File: config.mk
export PLATFORM = ihp-sg13g2
export DESIGN_NAME = piece_generator
export DESIGN_NICKNAME = d
export VERILOG_FILES = /design/src/rtl/piece_generator.sv
export SDC_FILE = /design/constraint.sdc
export NUM_CORES = 1
export LEC_CHECK = 0
export ABC_AREA = 1
export BUFFER_PORTS_ARGS = -buffer_cell sg13g2_buf_2
export CAP_MARGIN = 20
export CELL_PAD_IN_SITES_DETAIL_PLACEMENT = 1
export CELL_PAD_IN_SITES_GLOBAL_PLACEMENT = 2
export CORE_MARGIN = 20
export CORE_UTILIZATION = 38
export CTS_BUF_LIST = sg13g2_buf_8
export CTS_CLUSTER_DIAMETER = 100
export DETAILED_ROUTE_END_ITERATION = 16
export HOLD_SLACK_MARGIN = 0.12
export PLACE_DENSITY = 0.89
export SETUP_SLACK_MARGIN = 0.5
export SLEW_MARGIN = 20
export SYNTH_ARGS = -nofsm -noshare
export SYNTH_HDL_FRONTEND = slang
export SYNTH_SLANG_ARGS = --single-unit
File: constraint.sdc
create_clock -name clk -period 2.2 [get_ports clk]
set_input_delay 0.66 -clock clk [delete_from_list [all_inputs] [get_ports clk]]
set_output_delay 0.66 -clock clk [all_outputs]
set_load 0.05 [all_outputs]
File: src/rtl/piece_generator.sv
// Piece generator: Galois LFSR draws piece codes into a short preview queue popped by the game controller.
// Optional NO_REPEAT_EN build also rejects a draw equal to the most recently queued code.
module piece_generator #(
  parameter logic [15:0] SEED        = 16'hACE1,
  parameter int          NUM_TYPES   = 5,
  parameter int          QUEUE_DEPTH = 2
) (
  input  logic        clk,
  input  logic        reset,
  input  logic        nextPiece,
  input  logic        seedLoad,
  input  logic [15:0] seedValue,
  output logic [2:0]  blockType,
  output logic        blockValid,
  output logic [2:0]  previewType,
  output logic        previewValid
);

  localparam int            CW      = $clog2(QUEUE_DEPTH + 1);
  localparam logic [CW-1:0] ONE     = CW'(1);
  localparam logic [CW-1:0] DEPTH_C = CW'(QUEUE_DEPTH);
  localparam logic [3:0]    NT      = 4'(NUM_TYPES);

  typedef enum logic {FILL, FULL} state_t;

  state_t        r_state;
  state_t        w_state_next;
  logic [15:0]   r_lfsr;
  logic [CW-1:0] r_count;
  logic [2:0]    r_entry [QUEUE_DEPTH];
  logic [2:0]    w_cand;
  logic          w_accept;
  logic          w_pop;
  logic          w_repeat;
  logic [CW-1:0] w_wr_idx;

  assign w_cand   = r_lfsr[2:0];
  assign w_pop    = nextPiece && (r_count != '0);
  // A same-cycle pop frees the head slot, so the new code lands one slot earlier.
  assign w_wr_idx = w_pop ? (r_count - ONE) : r_count;

`ifdef NO_REPEAT_EN
  logic [2:0] r_last;

  assign w_repeat = (w_cand == r_last);

  always_ff @(posedge clk or posedge reset) begin
    if (reset) begin
      r_last <= 3'd0;
    end else if (w_accept) begin
      r_last <= w_cand;
    end
  end
`else
  assign w_repeat = 1'b0;
`endif

  always_comb begin
    w_state_next = r_state;
    w_accept     = 1'b0;
    case (r_state)
      FILL: begin
        w_accept = ({1'b0, w_cand} < NT) && !w_repeat;
        if (w_accept && !w_pop && (r_count == DEPTH_C - ONE)) begin
          w_state_next = FULL;
        end
      end
      FULL: begin
        if (w_pop) begin
          w_state_next = FILL;
        end
      end
      default: w_state_next = FILL;
    endcase
  end

  always_ff @(posedge clk or posedge reset) begin
    if (reset) begin
      r_state <= FILL;
    end else begin
      r_state <= w_state_next;
    end
  end

  // The LFSR keeps running while the queue is full; reload wins over the shift.
  always_ff @(posedge clk or posedge reset) begin
    if (reset) begin
      r_lfsr <= SEED;
    end else if (seedLoad) begin
      r_lfsr <= (seedValue == 16'd0) ? SEED : seedValue;
    end else begin
      r_lfsr <= {1'b0, r_lfsr[15:1]} ^ (r_lfsr[0] ? 16'hB400 : 16'h0000);
    end
  end

  always_ff @(posedge clk or posedge reset) begin
    if (reset) begin
      r_count <= '0;
    end else if (w_accept && !w_pop) begin
      r_count <= r_count + ONE;
    end else if (!w_accept && w_pop) begin
      r_count <= r_count - ONE;
    end
  end

  // Shift first, then the push; the later assignment wins where both hit a slot.
  always_ff @(posedge clk or posedge reset) begin
    if (reset) begin
      for (int i = 0; i < QUEUE_DEPTH; i++) begin
        r_entry[i] <= 3'd0;
      end
    end else begin
      if (w_pop) begin
        for (int i = 0; i < QUEUE_DEPTH - 1; i++) begin
          r_entry[i] <= r_entry[i+1];
        end
      end
      for (int i = 0; i < QUEUE_DEPTH; i++) begin
        if (w_accept && (w_wr_idx == CW'(i))) begin
          r_entry[i] <= w_cand;
        end
      end
    end
  end

  assign blockType    = r_entry[0];
  assign previewType  = r_entry[1];
  assign blockValid   = (r_count != '0);
  assign previewValid = (r_count >= CW'(2));

endmodule
File: ihp-sg13g2_excerpts/config.mk
# From ihp-sg13g2/config.mk (excerpt)
# A value set with ?= is a default, which the design's own settings replace.
export DONT_USE_CELLS += \
sg13g2_lgcp_1 \
sg13g2_sighold \
sg13g2_slgcp_1 \
sg13g2_dfrbp_2
export CORE_MARGIN ?= 17.5
export PLACE_DENSITY ?= 0.65
export MIN_ROUTING_LAYER    ?= Metal2
export MAX_ROUTING_LAYER    ?= Metal5
File: ihp-sg13g2_excerpts/tech.lef
# From ihp-sg13g2/lef/sg13g2_tech.lef (excerpt)
LAYER Metal2
  TYPE ROUTING ;
  DIRECTION VERTICAL ;
  PITCH 0.48 ;
  WIDTH 0.20 ;
END Metal2
LAYER Metal3
  TYPE ROUTING ;
  DIRECTION HORIZONTAL ;
  PITCH 0.42 ;
  WIDTH 0.20 ;
END Metal3
LAYER Metal4
  TYPE ROUTING ;
  DIRECTION VERTICAL ;
  PITCH 0.48 ;
  WIDTH 0.20 ;
END Metal4
LAYER Metal5
  TYPE ROUTING ;
  DIRECTION HORIZONTAL ;
  PITCH 0.42 ;
  WIDTH 0.20 ;
END Metal5
# From ihp-sg13g2/lef/sg13g2_stdcell.lef (excerpt)
SITE CoreSite
  CLASS CORE ;
  SIZE 0.48 BY 3.78 ;
END CoreSite
File: ihp-sg13g2_excerpts/setRC.tcl
# From ihp-sg13g2/setRC.tcl (excerpt)
# kohm/um and pF/um, for estimates until the routed wires are extracted.
set_layer_rc -layer Metal2 -resistance 2.53519E-03 -capacitance 1.69121E-04
set_layer_rc -layer Metal3 -resistance 1.54329E-03 -capacitance 1.82832E-04
set_layer_rc -layer Metal4 -resistance 6.31424E-04 -capacitance 1.66454E-04
set_layer_rc -layer Metal5 -resistance 6.84051E-04 -capacitance 8.57431E-05
set_wire_rc -signal -resistance 2.07259E-03 -capacitance 1.73072E-04
set_wire_rc -clock -resistance 2.48603E-03 -capacitance 1.44812E-04
File: ihp-sg13g2_excerpts/cells.lib
/* Excerpt of the cell library that the flow read, with its values unchanged. Cells: for some kinds
   of gate, the type with the most total area after synthesis of the first run. It also covers part
   of the worst setup path after synthesis of the first run. Delay tables are given for some arcs of
   that path, cut to the rows and columns near its slews and loads. Further tables are examples,
   with their first few index points only. Other cells, attributes and tables are omitted. */
/* ihp-sg13g2/lib/sg13g2_stdcell_typ_1p20V_25C.lib */
library (sg13g2_stdcell_typ_1p20V_25C) {
  delay_model : table_lookup;
  capacitive_load_unit (1,pf);
  leakage_power_unit : "1pW";
  time_unit : "1ns";
  voltage_unit : "1V";
  nom_temperature : 25;
  nom_voltage : 1.2;
  operating_conditions (sg13g2_stdcell_typ_1p20V_25C) {
    process : 1;
    temperature : 25;
    voltage : 1.2;
  }
  power_lut_template (POWER_7x7ds1) {
    variable_1 : input_transition_time;
    variable_2 : total_output_net_capacitance;
  }
  lu_table_template (TIMING_DELAY_7x7ds1) {
    variable_1 : input_net_transition;
    variable_2 : total_output_net_capacitance;
  }
  power_lut_template (passive_POWER_7x1ds1) {
    variable_1 : input_transition_time;
  }
  cell (sg13g2_dfrbpq_1) {
    area : 48.9888;
    cell_leakage_power : 510.516;
    pin (Q) {
      direction : "output";
      function : "IQ";
      max_capacitance : 0.3;
      timing () {
        related_pin : "CLK";
        timing_sense : non_unate;
        timing_type : rising_edge;
        cell_fall (TIMING_DELAY_7x7ds1) {
          index_1 ("0.0186, 0.0966, 0.174");
          index_2 ("0.0234, 0.039, 0.0648");
          values ( \
            "0.209118, 0.243731, 0.300859", \
            "0.246853, 0.281603, 0.338701", \
            "0.272107, 0.306819, 0.363899" \
          );
        }
      }
    }
    pin (CLK) {
      direction : "input";
      capacitance : 0.00276968;
      internal_power () {
        rise_power (passive_POWER_7x1ds1) {
          index_1 ("0.0186, 0.0966, 0.174");
          values ( \
            "0.0110468, 0.0106605, 0.0106869" \
          );
        }
      }
    }
    pin (D) {
      direction : "input";
      capacitance : 0.00141962;
    }
    pin (RESET_B) {
      direction : "input";
      capacitance : 0.00508666;
    }
    ff (IQ,IQN) {
      clear : "RESET_B'";
      clocked_on : "CLK";
      next_state : "D";
    }
  }
  cell (sg13g2_inv_1) {
    area : 5.4432;
    cell_leakage_power : 63.0032;
    pin (Y) {
      direction : "output";
      function : "!(A)";
      max_capacitance : 0.3;
    }
    pin (A) {
      direction : "input";
      capacitance : 0.00286745;
    }
  }
  cell (sg13g2_inv_2) {
    area : 7.2576;
    pin (Y) {
      direction : "output";
      function : "!(A)";
      max_capacitance : 0.6;
      timing () {
        related_pin : "A";
        timing_sense : negative_unate;
        timing_type : combinational;
        cell_rise (TIMING_DELAY_7x7ds1) {
          index_1 ("0.174, 0.3294, 0.6408");
          index_2 ("0.001, 0.0468, 0.078");
          values ( \
            "0.0413265, 0.160105, 0.210484", \
            "0.0504743, 0.212087, 0.275556", \
            "0.0607632, 0.287058, 0.372857" \
          );
        }
      }
    }
    pin (A) {
      direction : "input";
      capacitance : 0.00567488;
    }
  }
  cell (sg13g2_mux2_1) {
    area : 18.144;
    cell_leakage_power : 246.339;
    pin (X) {
      direction : "output";
      function : "(!S*A0)+(S*A1)";
      max_capacitance : 0.3;
    }
    pin (A0) {
      direction : "input";
      capacitance : 0.00278055;
    }
    pin (A1) {
      direction : "input";
      capacitance : 0.00288461;
    }
    pin (S) {
      direction : "input";
      capacitance : 0.00505031;
    }
  }
  cell (sg13g2_nand2_1) {
    area : 7.2576;
    cell_leakage_power : 81.2456;
    pin (Y) {
      direction : "output";
      function : "!(A*B)";
      max_capacitance : 0.3;
      timing () {
        related_pin : "A";
        timing_sense : negative_unate;
        timing_type : combinational;
        cell_fall (TIMING_DELAY_7x7ds1) {
          index_1 ("0.0186, 0.0966");
          index_2 ("0.0234, 0.039, 0.0648, 0.108");
          values ( \
            "0.124142, 0.187883, 0.29313, 0.469409", \
            "0.165599, 0.230177, 0.335584, 0.511926" \
          );
        }
      }
      internal_power () {
        related_pin : "B";
        rise_power (POWER_7x7ds1) {
          index_1 ("0.0186, 0.0966");
          index_2 ("0.001, 0.0234");
          values ( \
            "0.00191815, 0.00206323", \
            "0.00176814, 0.00192937" \
          );
        }
      }
    }
    pin (A) {
      direction : "input";
      capacitance : 0.00288593;
    }
    pin (B) {
      direction : "input";
      capacitance : 0.00297812;
    }
  }
  cell (sg13g2_nor2_1) {
    area : 7.2576;
    cell_leakage_power : 82.9235;
    pin (Y) {
      direction : "output";
      function : "!(A+B)";
      max_capacitance : 0.3;
    }
    pin (A) {
      direction : "input";
      capacitance : 0.00304068;
    }
    pin (B) {
      direction : "input";
      capacitance : 0.00291906;
    }
  }
}
# Word-level counts from Yosys, hierarchy flattened
# Cells that the tools add are included.
[classes]
n_addsub = 2
order_cmp = 2
n_eq_ne = 2
n_mux = 12
bitwise_logic = 2
n_reduce_logical = 14
[op_table]
columns = ["operator", "n"]
rows = [
  ["two-way mux 16 bit", 3],
  ["logical NOT 16 bit", 1],
  ["XOR 15 x 16 -> 16 bit", 1],
  ["logical AND 1 bit", 7],
  ["two-way mux 2 bit", 3],
  ["two-way mux 3 bit", 2],
  ["nonzero test 2 bit", 3],
  ["equality test 2 x 1 -> 1 bit (second input constant)", 2],
  ["less-than comparator 3 bit (second input constant)", 1],
  ["two-way mux 1 bit", 3],
  ["adder 2 x 1 -> 2 bit (second input constant)", 1],
  ["greater-or-equal comparator 2 bit (second input constant)", 1],
  ["logical NOT 1 bit", 2],
  ["logical NOT 2 bit", 1],
  ["one-hot mux 1 bit (2 select lines)", 1],
  ["subtractor 2 x 1 -> 2 bit (second input constant)", 1],
  ["inverter 1 bit", 1],
]
[word_totals]
register_bits = 25
elab_cells = 39

# Longest topological paths before layout
# Gate-level depths: netlist of the first run.
[logic_depth]
depth_word = 7
depth_mapped = 8
ltp_nobuf = 8

# Worst setup path after synthesis of the first run
# OpenSTA, ideal clock, no wires.
[synth_timing]
path_kind = "reg-to-output"
startpoint = "register r_count[1]"
endpoint = "output blockValid"
t_arrival_ns = 0.642
required_ns = 1.540
slack_ns = 0.898
path_stages_with_launch = 3
n_path_buf = 0
path_cell_list = "dfrbpq_1 > inv_2 > nand2_1"
[synth_via]
elab_chain_len = 1
[synth_lines]
columns = ["element", "line", "source"]
rows = [
  ["from (decl)", "29", "logic [CW-1:0] r_count;"],
  ["from (signal assigned)", "100", "r_count <= r_count + ONE;"],
  ["from (signal assigned)", "102", "r_count <= r_count - ONE;"],
  ["nonzero test 2 bit", "128", "assign blockValid = (r_count != '0);"],
  ["to (decl)", "14", "output logic blockValid,"],
]
# Every way passes these cells.

# The excerpt's cells in the synthesized netlist of the first run
[synth_cell_usage]
columns = ["cell", "n", "total_area_um2"]
rows = [
  ["dfrbpq_1", 25, 1224.7],
  ["nand2_1", 53, 384.7],
  ["nor2_1", 20, 145.2],
  ["mux2_1", 3, 54.4],
  ["inv_1", 9, 49.0],
  ["inv_2", 1, 7.3],
  ["other types (13)", 42, 404.6],
  ["total", 153, 2269.8],
]

# Cell delays on the worst setup path before layout of the first run
# OpenSTA, ideal clock, no wires.
[synth_path_start]
path_kind = "reg-to-output"
launch_clock_arrival_ns = 0.0000
[synth_arcs]
columns = ["cell", "arc", "edges", "in_slew_ns", "fanout", "output_load_pF", "cell_delay_ns", "t_out_ns"]
rows = [
  ["dfrbpq_1", "CLK to Q", "rise to fall", 0.0000, 5, 0.0642, 0.2906, 0.2906],
  ["inv_2", "A to Y", "fall to rise", 0.2004, 4, 0.0148, 0.0808, 0.3714],
  ["nand2_1", "A to Y", "rise to fall", 0.0670, 2, 0.0528, 0.2706, 0.6421],
]
[synth_path_end]
t_arrival_ns = 0.6421
required_ns = 1.5400
slack_ns = 0.8979

==> flow_summary_export.csv, run 1 <==
group,metric,value,unit
status,status,"completed",
critical_path,critPathLaunch,"reset",
routing,wl_metal3,1920,um
routing,wl_metal2,2410,um
critical_path,crit_top_cell,"buf_2",
clocking,cts_hold_buf,0,
cells_and_area,drive_above_1_share,21.5,%
critical_path,cpMaxStageDelayCell,"buf_1",
critical_path,critical_path.top_delay_family,"buffers and inverters",
timing,clock.fmax,762,MHz
clocking,clock_latency,140,ps
hold_path,hold_start,"r_lfsr[15]",
pwr,power_density,561,nW/um2
timing,finalHoldViolCount,0,
hold_path,hp-class,"flip-flop to flip-flop",
clocking,cts.clk_slew.worst_paths,30,ps
timing,fin_crit,1310,ps
synthesis,synthesis.area,2270,um2
synthesis,syn_area_per_cell,14.8,um2
placed_design,dp_slack,738,ps
placed_design,placed_area,2540,um2
critical_path,worstReg2RegStart,"r_lfsr[0]",
routing,final_antenna_net_count,0,
synthesis,syn_inst,153,
timing,final.setup_skew,1.95,ps
timing,finalSetupViolCount,0,
clocking,cts_sinks,25,
pwr,ir_drop,5840,uV
timing,hold_ws,261,ps
grt,grt_max_degree,9,
routing,vias,1028,
critical_path,slowest_delay,230,ps
cells_and_area,seq_area,1220,um2
routing,wl_per_cell,23.0,um
routing,drt-initial-drc-count,25,
critical_path,arrival,1260,ps
cells_and_area,fin_area,2670,um2
synthesis,syn_nets,173,
floorplan,rows,19,
cells_and_area,synthToLayoutAreaGrowth,17.7,%
floorplan,boundaryPins,28,
routing,dr.pass1.iters,4,
synthesis,synthFlopType,"dfrbpq_1",
floorplan,die_area,13800,um2
clocking,numCtsBuffers,5,
synthesis,yosys_warnings,1,
floorplan,die_y,117,um
critical_path,cp-start-kind,"input port",
cells_and_area,num-fill-cells,402,
routing,viasPerCell,5.38,
grt,antenna_found_initial,0,
timing,drv_fanout,0,
floorplan,initial_core_util,41.2,%
run,cap_violations,0,
placed_design,hpwl,3540,um
floorplan,die_x,117,um
cells_and_area,nets,210,
critical_path,rr_worst_depth,7,
critical_path,cp_max_fo,8,
floorplan,core,5520,um2
placed_design,place_congestion,0.512,
floorplan,num_tap_cells,0,
timing,setup-tns-final,0,ps
clocking,h-tree-depth,2,
synthesis,yosys_register_bits,25,
grt,grt_pass1_vias,1131,
critical_path,worst-path-buf-inv,4,
synthesis,synthDistinctLibCells,19,
grt,grtUsageTotal,4.62,%
cells_and_area,multi_input_area,943,um2
timing,worst_pin_slew,296,ps
critical_path,path_depth,4,
critical_path,cp.required,2160,ps
grt,grt_overflow,0,
critical_path,path_cells,"buf_2 -> inv_1 -> buf_2 -> buf_1",
pwr,power_leakage,171,nW
routing,wl,4400,um
timing,slew_headroom,88.2,%
routing,metal4WireLength,59,um
synthesis,yosysSeqAreaShare,54.0,%
timing,rsz0062_at_grt,"no",
timing,maxSlewViolCount,0,
clocking,clockBufferDepth,2,
critical_path,endpoint_kind,"asynchronous set/reset pin",
placed_design,place.port_buffers,27,
timing,postLayoutSetupSlackWorst,888,ps
clocking,clock-root-buffer,"buf_8",
clocking,postCtsSetupRepairBufs,0,
cells_and_area,num_antenna_cells,0,
clocking,tritoncts,"done",
grt,grt_pass1_wl,6950,um
hold_path,whs_path_depth,1,
timing,min_period_over_period,59.6,%
critical_path,path_class,"input port to asynchronous set/reset pin",
routing,drcViolationCount,0,
clocking,ctsResizeCount,0,
power breakdown:
part	internal (W)	total [W]	switching [W]
Clock	0.000172	0.000283	0.000112
Sequential	0.000757	0.000804	0.0000475
Combinational	0.000130	0.000412	0.000282
Total	0.00106	0.00150	0.000441
flip-flops by register name, summed over array words and instances, names as in the netlist:
name	flops
r_count	2
blockType	3
previewType	3
r_lfsr	16
r_state	1
final timing paths:
| check | end | slack [ps] |
|---|---|---|
| setup / recovery | r_lfsr[7] | 890 |
| min in group asynchronous | r_count[0] | 870 |
| hold / removal | r_lfsr[14] | 260 |
| setup reg to reg | previewType[2] | 1250 |
| hold reg to reg | r_lfsr[14] | 260 |
| max in group clk | r_lfsr[13] | 890 |
final cells by class:
| class | instances | area share (%) |
|---|---|---|
| sequential | 25 | 45.9 |
| clock buffer | 5 | 4.42 |
| inverter | 12 | 2.92 |
| timing repair buffer | 33 | 10.9 |
| clock inverter | 3 | 0.611 |
| multi-input combinational | 113 | 35.3 |
worst reg2reg max path, stage delays in order (launching register included):
cell and delay (ps):
dfrbpq_1 260, nand2_2 90, nand2_2 50, nand2_1 120
inv_1 100, nand2_1 110, nand2_1 50, nand2_1 50
Yosys cell counts, types with 3 or more instances:
| master | count | area share, % |
|---|---|---|
| nand2_1 | 53 | 17 |
| dfrbpq_1 | 25 | 54 |
| nor2_1 | 20 | 6.4 |
| nand3_1 | 16 | 6.4 |
| inv_1 | 9 | 2.2 |
| a21oi_1 | 4 | 1.6 |
| nand2b_1 | 4 | 1.6 |
| o21ai_1 | 4 | 1.6 |
| mux2_1 | 3 | 2.4 |
cell families after synthesis:
logic type	after synthesis	synth area share [%]
multiplexers	3	2.40
AND/OR/NAND/NOR	99	34.1
buffers and inverters	15	4.48
XOR/XNOR	2	1.28
AO/OA/AOI/OAI	9	3.84
flip-flops	25	54.0
layer usage:
layer	global-route usage [%]	share of wire, %	vias up
Metal1	-	-	579
Metal2	12.1	55	439
Metal4	0	1.3	0
Metal5	0	0	-
Metal3	7.04	44	10
metrics by stage:
stage | instances | util (%) | total power [W]
floorplan | 153 | - | 0.00110
global placement | 183 | 46.0 | 0.00122
detailed placement | 183 | 46.0 | 0.00123
CTS | 191 | 48.4 | 0.00152
global route | 191 | 48.4 | 0.00158
finish | 191 | 48.4 | 0.00150
cells in the final DEF (no fill, tap or decap):
master	instances
nand2b_1	4
o21ai_1	4
a21oi_2	1
inv_2	1
a21oi_1	4
and2_1	2
buf_2	28
dfrbpq_1	25
nand2_2	2
inv_4	2
mux2_1	3
nor2_1	20
xor2_1	1
nand2_1	53
buf_1	5
nor2_2	2
buf_8	5
nand3_1	16
xnor2_1	1
inv_1	12
(Power assumes the default switching activity.)
==> run 2, diff against run 1 <==
CORE_UTILIZATION = 35   (was 38)
PLACE_DENSITY = 0.83   (was 0.89)
clock period = 1.23 ns   (was 2.2 ns; I/O delays follow)
==> flow_summary_export.csv, run 2 (synthesis gave the netlist of run 1 again) <==
group,metric,value,unit
placed_design,place.port_buffers,27,
clocking,clockBufferDepth,2,
timing,fin_crit,900,ps
timing,slew_headroom,91.7,%
routing,drt-initial-drc-count,34,
placed_design,place_congestion,0.514,
floorplan,core,6060,um2
hold_path,hp-class,"flip-flop to flip-flop",
clocking,clock_latency,140,ps
floorplan,die_y,121,um
timing,postLayoutSetupSlackWorst,330,ps
run,cap_violations,0,
floorplan,die_area,14500,um2
timing,worst_pin_slew,209,ps
critical_path,path_class,"flip-flop to output pin",
clocking,cts_sinks,25,
routing,final_antenna_net_count,0,
floorplan,initial_core_util,37.5,%
timing,maxSlewViolCount,0,
critical_path,reg2reg_slack,370,ps
timing,min_period_over_period,73.2,%
clocking,cts.clk_slew.worst_paths,30,ps
routing,wl_per_cell,25.3,um
clocking,h-tree-depth,2,
grt,grt_pass1_vias,1271,
critical_path,cp.required,860,ps
critical_path,cp-start-kind,"flip-flop",
floorplan,num_tap_cells,0,
pwr,ir_drop,8900,uV
routing,wl,5310,um
timing,finalHoldViolCount,0,
pwr,power_leakage,183,nW
routing,viasPerCell,5.31,
timing,drv_fanout,0,
clocking,numCtsBuffers,5,
grt,grt_max_degree,9,
cells_and_area,drive_above_1_share,51.9,%
cells_and_area,synthToLayoutAreaGrowth,45.3,%
cells_and_area,final_cell_mix,"33 x nand2_2, 22 x nand2_1, 22 x buf_2",
timing,final.setup_skew,1.04,ps
cells_and_area,seq_area,1240,um2
critical_path,arrival,530,ps
status,status,"completed",
clocking,tritoncts,"done",
critical_path,cp_max_fo,2,
floorplan,die_x,121,um
cells_and_area,nets,229,
grt,grt_pass1_wl,8370,um
critical_path,endpoint_kind,"output pin",
timing,setup-tns-final,0,ps
placed_design,dp_slack,29.8,ps
floorplan,boundaryPins,28,
routing,vias,1116,
cells_and_area,num_antenna_cells,0,
cells_and_area,regMostFlops,"r_lfsr",
cells_and_area,num-fill-cells,401,
routing,dr.pass1.iters,3,
grt,grtUsageTotal,5.39,%
grt,antenna_found_initial,0,
placed_design,hpwl,3850,um
floorplan,rows,20,
cells_and_area,multi_input_area,1100,um2
timing,clock.fmax,1110,MHz
cells_and_area,layout_commonest_cell,"nand2_2",
routing,drcViolationCount,0,
clocking,clock-root-buffer,"buf_8",
cells_and_area,largest_reg_flops,16,
pwr,power_density,963,nW/um2
grt,grt_overflow,0,
timing,finalSetupViolCount,0,
timing,rsz0062_at_grt,"yes",
-- run 2: cell count changes in the layout (fill, tap and decap cells not counted), sizes merged --
cell | before | now
buf | 38 | 57
-- run 2: metrics by stage --
stage / power, W / cells / hold WS, ps / area, um2 / util [%]
6_report: 0.00318 / 210 / 265 / 3300 / 54.4
5_1_grt: 0.00332 / 210 / 274 / 3300 / 54.4
4_1_cts: 0.00313 / 208 / 261 / 3150 / 52.0
3_5_place_dp: 0.00224 / 185 / 245 / 2600 / 42.9
3_3_place_gp: 0.00221 / 185 / 253 / 2600 / 42.9
2_1_floorplan: 0.00200 / 153 / 238 / 2350 / -
-- run 2: timing repair --
action,in CTS,in global routing
setup buffers,15,2
pin swaps,11,13
resized for setup,59,22
endpoints found under the setup margin,47,28
hold buffers,0,0
-- run 2: cell type report --
class | instances | share of cell area (%)
inverter | 12 | 3.03
clock buffer | 5 | 3.58
timing repair buffer | 52 | 22.1
clock inverter | 3 | 0.495
multi-input combinational | 113 | 33.2
sequential | 25 | 37.6
-- run 2: worst max-delay path: stages (launching register included) --
cell and delay [ps]:
dfrbpq_2 200, inv_4 30, nand2_2 60, buf_8 100
-- run 2: path summary, 6_finish.rpt --
path / startpoint / to / depth (start not counted)
min in group asynchronous: reset / previewType[1] / 2
worst max register to register: r_count[0] / previewType[0] / 8
worst max-delay path: r_count[0] / blockValid / 3
worst min register to register: r_lfsr[15] / r_lfsr[14] / 1
worst min-delay path: r_lfsr[15] / r_lfsr[14] / 1
max in group asynchronous: reset / r_lfsr[3] / 3
-- run 2: power breakdown --
group / total (W) / internal [W] / switching (W)
sequential: 0.00147 / 0.00138 / 0.0000902
combinational: 0.00119 / 0.000536 / 0.000655
clock: 0.000519 / 0.000308 / 0.000211
total: 0.00318 / 0.00222 / 0.000955
-- run 2: metal layers --
metal   track usage (%)  wire length [um]
Metal4           0.0667                68
Metal5                0                 0
Metal3             7.86              2120
Metal2             14.5              3120
==> run 3, diff against run 2 <==
CORE_UTILIZATION = 32   (was 35)
PLACE_DENSITY = 0.8   (was 0.83)
clock period = 0.8 ns   (was 1.23 ns; I/O delays follow)
==> flow_summary_export.csv, run 3 (synthesis gave the netlist of run 1 again) <==
group,metric,value,unit
cells_and_area,synthToLayoutAreaGrowth,65.7,%
routing,viasPerCell,5.01,
floorplan,core,6670,um2
clocking,cts.clk_slew.worst_paths,30,ps
timing,maxSlewViolCount,0,
timing,fin_crit,816,ps
grt,antenna_found_initial,0,
hold_path,hp-class,"flip-flop to flip-flop",
pwr,pwr-share-comb,38.5,%
routing,drt-initial-drc-count,29,
cells_and_area,instances_no_fill,234,
hold_path,hold_start,"r_lfsr[5]",
grt,top_usage_layer,"Metal2",
grt,grt_pass1_wl,8180,um
routing,wl_metal3,1980,um
routing,wl_metal2,3170,um
cells_and_area,drive_above_1_share,46.6,%
pwr,power_density,1330,nW/um2
floorplan,die_area,15400,um2
grt,use_metal2,13.2,%
grt,grt_pass1_vias,1306,
critical_path,rr_worst_depth,7,
critical_path,worstReg2RegStart,"r_count[1]",
cells_and_area,largest_reg_flops,16,
critical_path,arrival,840,ps
cells_and_area,fin_area,3760,um2
grt,gr-usage-metal3,6.97,%
timing,final.setup_skew,2.26,ps
cells_and_area,nets,253,
pwr,p_total,0.00500,W
floorplan,rows,21,
cells_and_area,final_core_util,56.4,%
routing,drcViolationCount,0,
routing,metal4WireLength,44,um
placed_design,hpwl,3820,um
floorplan,initial_core_util,34.0,%
timing,drv_fanout,0,
timing,clock.fmax,1230,MHz
critical_path,cp-start-kind,"flip-flop",
grt,grtUsagemetal4,0,%
routing,wl,5200,um
timing,worst_pin_slew,111,ps
critical_path,endpoint_kind,"flip-flop",
routing,dr.pass1.iters,4,
floorplan,die_y,124,um
critical_path,reg2reg_slack,-20,ps
floorplan,num_tap_cells,0,
pwr,pwr-share-clk,16.1,%
timing,finalSetupViolCount,2,
hold_path,whs_path_depth,1,
hold_path,hold-path-endpoint,"r_lfsr[4]",
routing,vias,1172,
placed_design,placed_area,2920,um2
placed_design,place.port_buffers,27,
grt,grt_overflow,0,
timing,slew_headroom,95.6,%
pwr,seqPwrFrac,45.4,%
critical_path,reg2reg_to,"previewType[1]",
floorplan,boundaryPins,28,
clocking,tritoncts,"done",
floorplan,die_x,124,um
placed_design,place_congestion,0.510,
grt,grt_max_degree,9,
timing,finalHoldViolCount,0,
pwr,ir_drop,7060,uV
clocking,cts_sinks,25,
pwr,power_leakage,195,nW
routing,final_antenna_net_count,0,
timing,postLayoutSetupSlackWorst,-16.2,ps
clocking,numCtsBuffers,5,
grt,grtUsageTotal,4.84,%
placed_design,place_inst,208,
pwr,power_switching,0.00148,W
cells_and_area,num_antenna_cells,0,
run,cap_violations,0,
clocking,h-tree-depth,2,
status,status,"complete, but fails checks",
critical_path,cp_max_fo,4,
timing,setup-tns-final,-20.0,ps
status,failed_checks,"negative setup slack",
clocking,clock-root-buffer,"buf_8",
clocking,clock_latency,150,ps
pwr,swShare,29.6,%
routing,wl_per_cell,22.2,um
cells_and_area,final_cell_mix,"35 x buf_1, 32 x nand2_2, 23 x nand2_1",
timing,rsz0062_at_grt,"yes",
cells_and_area,layout_commonest_cell,"buf_1",
critical_path,path_class,"flip-flop to flip-flop",
clocking,clockBufferDepth,2,
clocking,cts_hold_buf,0,
cells_and_area,regMostFlops,"r_lfsr",
critical_path,cp.required,830,ps
pwr,p_int,0.00352,W
timing,min_period_over_period,102,%
-- run 3: cell types whose count changed in the layout (fill, tap and decap cells not counted), moves of 2 or more --
cell | before | now
buf_16 | 2 | 9
dfrbpq_2 | 9 | 11
buf_1 | 12 | 35
buf_2 | 22 | 17
dfrbpq_1 | 16 | 14
inv_16 | 0 | 2
inv_4 | 5 | 3
-- run 3: critical path: stages (launching register included) --
cell	delay, ps
dfrbpq_2	210
inv_4	40
buf_2	90
nor2_1	50
a21oi_2	110
nand2_2	90
nand2_1	60
nand2_2	50
-- run 3: through the flow --
stage / hold WS, ps / worst slack [ps]
floorplan: 244 / -73.7
global placement: 255 / -125
detailed placement: 251 / -168
CTS: 268 / -2.04
global route: 271 / -71.8
finish: 269 / -16.2
-- run 3: layout make-up --
type / count / area (um2)
multi-input combinational: 113 / 1080
clock buffer: 5 / 118
sequential: 25 / 1240
clock inverter: 3 / 16.3
inverter: 12 / 147
fill: 446 / 2910
timing repair buffer: 76 / 1150
-- run 3: routing by layer --
metal	part of all wire, %	vias up
Metal3	38	5
Metal1	-	660
Metal4	0.85	2
Metal5	0.038	-
Metal2	61	505
-- run 3: power by group through the flow --
stage	logic (W)	clock network, W	registers (W)
finish	0.00192	0.000805	0.00227
CTS	0.00183	0.000823	0.00226
global placement	0.00125	0	0.00226
detailed placement	0.00129	0	0.00227
global route	0.00207	0.000863	0.00229
floorplan	0.000626	0	0.00252
-- run 3: what timing repair did --
| item | 4_1_cts | 5_1_grt |
|---|---|---|
| setup buffers | 16 | 2 |
| pin swaps | 10 | 8 |
| endpoints found under the setup margin | 58 | 58 |
| resized for setup | 57 | 10 |
-- run 3: worst max path at each step --
stage / from / endpoint / slack (ps) / cells past startpoint
finish: r_count[1] / previewType[1] / -20 / 7
global route: r_count[0] / previewType[1] / -70 / 7
CTS: r_count[0] / blockValid / -2 / 3
detailed placement: seedValue[12] / r_lfsr[13] / -170 / 8
global placement: seedValue[12] / r_lfsr[10] / -120 / 8
floorplan: r_count[1] / blockType[0] / -70 / 8
